**src/rtl/pipe_barrier_param.sv**
```systemverilog
// pipe_barrier_param: parametrised LC-3b pipeline-stage register.
// Carries the control word, IR, PC, valid and NUM_OPS operand channels. It
// supports stall (hold), flush (bubble) and per-channel force-load during a
// stall. Each force-loaded channel is flagged in op_patched.
// Optional feature: define PIPE_BARRIER_STALL_COUNT_EN to build a saturating
// counter of consecutive stalled cycles while valid. Without the macro,
// stall_count is constant 0.
module pipe_barrier_param #(
  parameter int CTRL_W  = 32,
  parameter int DATA_W  = 16,
  parameter int NUM_OPS = 2,
  parameter int CNT_W   = 8
) (
  input  logic                      clk,
  input  logic                      reset,
  input  logic                      stall,
  input  logic                      flush,
  input  logic [CTRL_W-1:0]         control_in,
  input  logic [DATA_W-1:0]         ir_in,
  input  logic [DATA_W-1:0]         pc_in,
  input  logic                      valid_in,
  input  logic [NUM_OPS*DATA_W-1:0] op_in,
  input  logic [NUM_OPS-1:0]        op_force_load,
  output logic [CTRL_W-1:0]         control_out,
  output logic [DATA_W-1:0]         ir_out,
  output logic [DATA_W-1:0]         pc_out,
  output logic                      valid_out,
  output logic [NUM_OPS*DATA_W-1:0] op_out,
  output logic [NUM_OPS-1:0]        op_patched,
  output logic [CNT_W-1:0]          stall_count
);

  // ---- stage register (p1): everything below is one cycle after the inputs
  logic [CTRL_W-1:0]         ctrl_p1;
  logic [DATA_W-1:0]         ir_p1;
  logic [DATA_W-1:0]         pc_p1;
  logic                      vld_p1;
  logic [NUM_OPS*DATA_W-1:0] op_p1;
  logic [NUM_OPS-1:0]        patched_p1;

  // Stage contents: reset clears all, flush bubbles but keeps the payload,
  // advance loads everything, and stall holds except for force-loaded channels.
  always_ff @(posedge clk) begin
    if (reset) begin
      ctrl_p1    <= '0;
      ir_p1      <= '0;
      pc_p1      <= '0;
      vld_p1     <= 1'b0;
      op_p1      <= '0;
      patched_p1 <= '0;
    end else if (flush) begin
      ctrl_p1    <= '0;
      vld_p1     <= 1'b0;
      patched_p1 <= '0;
    end else if (!stall) begin
      ctrl_p1    <= control_in;
      ir_p1      <= ir_in;
      pc_p1      <= pc_in;
      vld_p1     <= valid_in;
      op_p1      <= op_in;
      patched_p1 <= '0;
    end else begin
      for (int i = 0; i < NUM_OPS; i++) begin
        if (op_force_load[i]) begin
          op_p1[i*DATA_W +: DATA_W] <= op_in[i*DATA_W +: DATA_W];
          patched_p1[i]             <= 1'b1;
        end
      end
    end
  end

`ifdef PIPE_BARRIER_STALL_COUNT_EN
  logic [CNT_W-1:0] cnt_p1;

  function automatic logic [CNT_W-1:0] sat_inc(input logic [CNT_W-1:0] v);
    return (&v) ? v : v + 1'b1;
  endfunction

  // Count stalled edges that hold a valid instruction; any non-stall edge clears it.
  always_ff @(posedge clk) begin
    if (reset || flush || !stall) begin
      cnt_p1 <= '0;
    end else if (vld_p1) begin
      cnt_p1 <= sat_inc(cnt_p1);
    end
  end

  assign stall_count = cnt_p1;
`else
  assign stall_count = '0;
`endif

  assign control_out = ctrl_p1;
  assign ir_out      = ir_p1;
  assign pc_out      = pc_p1;
  assign valid_out   = vld_p1;
  assign op_out      = op_p1;
  assign op_patched  = patched_p1;

endmodule

```
**config.mk**
```make
export PLATFORM = asap7
export DESIGN_NAME = pipe_barrier_param
export DESIGN_NICKNAME = d
export VERILOG_FILES = /design/src/rtl/pipe_barrier_param.sv
export SDC_FILE = /design/constraint.sdc
export NUM_CORES = 1
export LEC_CHECK = 0
export BUFFER_PORTS_ARGS = -buffer_cell BUFx2_ASAP7_75t_R
export CELL_PAD_IN_SITES_DETAIL_PLACEMENT = 1
export CELL_PAD_IN_SITES_GLOBAL_PLACEMENT = 1
export CORE_MARGIN = 1
export CORE_UTILIZATION = 33
export CORNER = TC
export CTS_CLUSTER_DIAMETER = 10
export DETAILED_ROUTE_END_ITERATION = 8
export GPL_TIMING_DRIVEN = 0
export PLACE_DENSITY = 0.8
export SYNTH_ARGS = -nofsm -noshare
export SYNTH_HDL_FRONTEND = slang
export SYNTH_SLANG_ARGS = --single-unit
```
**constraint.sdc**
```tcl
# times in ps, capacitances in fF
create_clock -name clk -period 140 [get_ports clk]
set_input_delay 7 -clock clk [delete_from_list [all_inputs] [get_ports clk]]
set_output_delay 7 -clock clk [all_outputs]
set_load 1 [all_outputs]
```
Word level (Yosys, flattened, before mapping)

Index checks and enable logic that the tools add are counted.

Equal/unequal tests: 2
Mux-type cells: 3
Bitwise gates (word level): 2
Reduce and logical (&&, ||, !) cells: 5

Operators with widths:

| operator                                                                 | number |
|---|---|
| 16-bit two-way mux                                                       | 2 |
| 32-bit two-way mux                                                       | 1 |
| 2-bit AND reduction                                                      | 3 |
| 2-bit by 1-bit inequality test with 1-bit output (second input constant) | 2 |
| 3-bit OR reduction                                                       | 1 |
| 1-bit inverter                                                           | 2 |
| 2-bit OR reduction                                                       | 1 |

Register bits after elaboration: 99
Input bits: 103
Output and inout bits: 107
Word-level logic and storage cells: 20

Depth between registers and ports, before layout

Depth in word-level cells: 2
Depth in mapped cells: 6
Gate-level depth less buffers: 3

Worst setup path before layout

Ideal clock, no wire load.

Path kind: input-to-reg
Start: input flush
End: register ir_p1[0] (netlist: ir_out[0])
Library setup time: 20.1 ps
Arrival time: 129.6 ps
Data required time: 119.9 ps
Slack: -9.7 ps
Stages on the path: 6
Buffers on the path: 3
Path through: BUFx6f OR2x6 BUFx12f BUFx12f NAND2x1 OA211x2

Longest elaborated chain between the ends: 2

Ends and longest elaborated chain:

| element                              | line | text |
|---|---|---|
| start, declared                      | 17   | `input logic flush,` |
| 1-bit inverter (no source line)      | n/a  |  |
| 2-bit AND reduction (no source line) | n/a  |  |
| end signal, assigned                 | 57   | `ir_p1 <= ir_in;` |
| end, declared                        | 35   | `logic [DATA_W-1:0] ir_p1;` |

Every way passes these cells.
A chain may end at the register's enable or synchronous reset.

Worst setup path in the final report

Start: register op_p1[19] (netlist: op_out[19])
End: output op_out[19]

RTL lines:

| element                         | line | text |
|---|---|---|
| start, declared                 | 38   | `logic [NUM_OPS*DATA_W-1:0] op_p1;` |
| start signal, assigned          | 60   | `op_p1 <= op_in;` |
| start signal, assigned by index | 65   | `op_p1[i*DATA_W +: DATA_W] <= op_in[i*DATA_W +: DATA_W];` |
| end, declared                   | 28   | `output logic [NUM_OPS*DATA_W-1:0] op_out,` |

No word-level cell between the ends.

==> impl_results.md <==
* Compound-Gate Fraction of Synth Area at around a quarter
* Final clock skew at 0 ps
* Overflow after GRT at 0
* DIE HEIGHT at ~16 um
* Hold slack at around 3.4 ps
* Root buf cell: BUFx4
* Detailed-route wire length per cell at 2.25 um
* Total power at roughly 2 mW
* Htree depth at 3
* Area grow syn2layout at 78.0%
* CTS clk-pin slew, worst paths at between 30 and 40 ps
* Count of cell types in the netlist at 19
* Final Cycle Share at 124%
* Synthesis-stage register bit count at between 90 and 100
* Die area at between 200 and 250 sq um
* Final ANT Viol Nets at 0
* Final Critical Period at 174 ps
* Slew HR at between 80% and 90%
* Port buffer count at ~200
* Total Nets Final at 1103
* Vias at roughly 6400
* Maximum vdd ir drop at about 6.5 mV
* Max Buffers Root-to-Sink at 2
* Element type at the critical path start: register
* Total power per unit cell area at roughly 18000 nW/um^2
* TritonCTS clock tree: done
* Mapped Avg Cell Area at approximately 0.14 sq um
* Fraction of the mapped netlist area in adder cells at 0%
* Largest family of logic cells by synthesized area: compound AO/OA/AOI/OAI gates
* Largest net degree at the start of global routing at 17
* Setup slack after layout at -34.0 ps
* DR WL M3 at between 1000 and 1500 um
* Vias in the first global route at 6294
* Global placer's final weighted congestion at 0.555
* Post-Synthesis Cells at between 400 and 500
* # IOs at between 200 and 250
* Post-Route WL at 2490 um
* Synth warn at 1
* Rows at 50
* Hold Crit Class: in -> reg
* Highest Clock Rate at approximately 5700 MHz
* Latest clock arrival within the worst-skew pair at between 60 and 70 ps
* DR WL M4 at ~180 um
* Synth top area cells: DFFHQNx1 47%, OA211x2 13%, AOI221x1 11%
* XOR/XNOR Fraction of Synth Area at 0%
* Final core occ at between 50 and 60%
* WS Path Type: reg -> out
* CP Max Fanout at 2
* Initial drt markers at 88
* CTS sink cnt at 99
* Post-synth top area cell: DFFHQNx1
* Ant diodes at 0
* Critical Path AT at between 150 and 200 ps
* Static leakage at about 110 nW
* Outcome: finished, violations left
* Post-DP HPWL at between 1000 and 1500 um
* Tightest Pin Transition at approximately 60 ps
* RSZ-0062 raised after global routing: yes
* First-pass GRT wire length at 3200 um
* Inserted Clock Buffers at 9
* Max_cap viols at 0
* Die Wd at between 15 and 20 um
* Core ar. at between 150 and 200 sq um
* DRC violation count after routing at 0
* Hold Violations, Final at 0
* Starting Density at ~33%
* Gr usage total at about a tenth
* Slew Viols, Final at 0
* Worst EP required at between 100 and 150 ps
* TritonRoute pass-1 iters at 4
* CP endpoint kind: primary output
* Setup TNS at -2500 ps
* Simple-Gate Fraction of Synth Area at 14.9%
* Cell Area, Synth at a little over 60 sq um
* Share of layout cells above drive strength 1 at 69.7%
* Final setup vio count at 110
* Failing checks: setup timing
* Vias per cell at 5.83
* Synth top area share at 47.1%
* Sequential fraction of the synthesis area at about 47%
* M2 WL at approximately 800 um
[layout make-up]
| type | instances | area [sq um] |
|---|---|---|
| Sequential cell | 99 | 28.9 |
| Inverter | 103 | 4.52 |
| Multi-Input combinational cell | 203 | 23.8 |
| Buffer | 42 | 4.30 |
| Clock inverter | 5 | 0.394 |
| Tap cell | 100 | 2.92 |
| Fill cell | 1471 | 73.9 |
| Clock buffer | 11 | 1.47 |
| Tie cell | 8 | 0.350 |
| Timing Repair Buffer | 534 | 42.4 |
[metal layers]
metal	up-vias	GRT usage (%)	share of wire, %
M2	3421	18.6	32
M5	0	4.40	5.1
M4	130	3.82	7.1
M6	0	0	0
M7	-	0	0
M1	2528	-	-
M3	364	23.6	56
[timing repair]
action / CTS / global route
setup endpoints to repair: 99 / 99
pin swaps: 0 / 8
setup buffers: 72 / 30
hold buffers: 169 / 64
cloned: 0 / 0
gates resized for setup: 99 / 13
endpoints found under the hold margin: 99 / 58
[registers in the layout, indices dropped and copies added (netlist names)]
signal and cells:
pc_out 16, op_patched 2, control_out 32, valid_out 1
op_out 32, ir_out 16
[layout by cell type (no fill, tap or decap)]
master and instances:
OR2x6 1, BUFx24 1, NAND2x2 5, TIELOx1 8, AOI221x1 32, AND2x2 2
BUFx3 206, BUFx4 9, OR2x2 32, INVx2 1, NAND2x1 29, BUFx2 353
DFFHQNx1 99, INVx1 102, OA21x2 1, NOR2x1 33, INVx3 4, AO21x1 2
BUFx6f 8, OA211x2 66, BUFx4f 5, INVx5 1, BUFx12f 5
[stage by stage]
step	cells	setup WS, ps	instance area [sq um]
2_1_floorplan	455	-6.90	61.8
3_3_place_gp	754	-31.7	79.3
3_5_place_dp	754	-33.3	79.3
4_1_cts	1011	-30.3	101
5_1_grt	1105	-41.5	109
6_report	1105	-34.0	109
[kinds of logic after synthesis]
logic type             after synthesis
AOI/OAI and AO/OA                  101
buffers and inverters              145
DFF                                 99
other                                1
and+or+nand+nor                    102
[synth_stat cells]
| master | instances |
|---|---|
| BUFx6f | 1 |
| AND2x2 | 2 |
| OR2x2 | 32 |
| NAND2x2 | 2 |
| BUFx12f | 4 |
| TIELOx1 | 1 |
| NOR2x1 | 33 |
| NAND2x1 | 32 |
| BUFx3 | 8 |
| BUFx4f | 4 |
| INVx2 | 1 |
| AOI221x1 | 32 |
| BUFx2 | 25 |
| OA21x2 | 1 |
| DFFHQNx1 | 99 |
| INVx1 | 102 |
| AO21x1 | 2 |
| OA211x2 | 66 |
| OR2x6 | 1 |
[path summary, 6_finish.rpt]
| check | startpoint | endpoint | slack [ps] | cells after the start |
|---|---|---|---|---|
| worst max-delay path | op_out[19] | op_out[19] | -34 | 2 |
| worst min-delay path | ir_in[5] | ir_out[5] | 3 | 4 |
| worst max register to register | op_out[4] | op_out[4] | -9 | 4 |
| worst min register to register | control_out[19] | control_out[19] | 76 | 2 |
[worst max-delay path, stage by stage, from the launching register on]
cell and delay (ps):
DFFHQNx1 63, INVx1 16, BUFx3 20
[where the power goes]
| group | internal [mW] | leakage (nW) | switching (mW) | total (mW) |
|---|---|---|---|---|
| Clock | 0.217 | 2.36 | 0.303 | 0.520 |
| Combinational | 0.349 | 82.5 | 0.224 | 0.574 |
| Sequential | 0.889 | 22.3 | 0.0277 | 0.917 |
| Total | 1.46 | 107 | 0.555 | 2.01 |
Power figures use the tool's default switching activity.
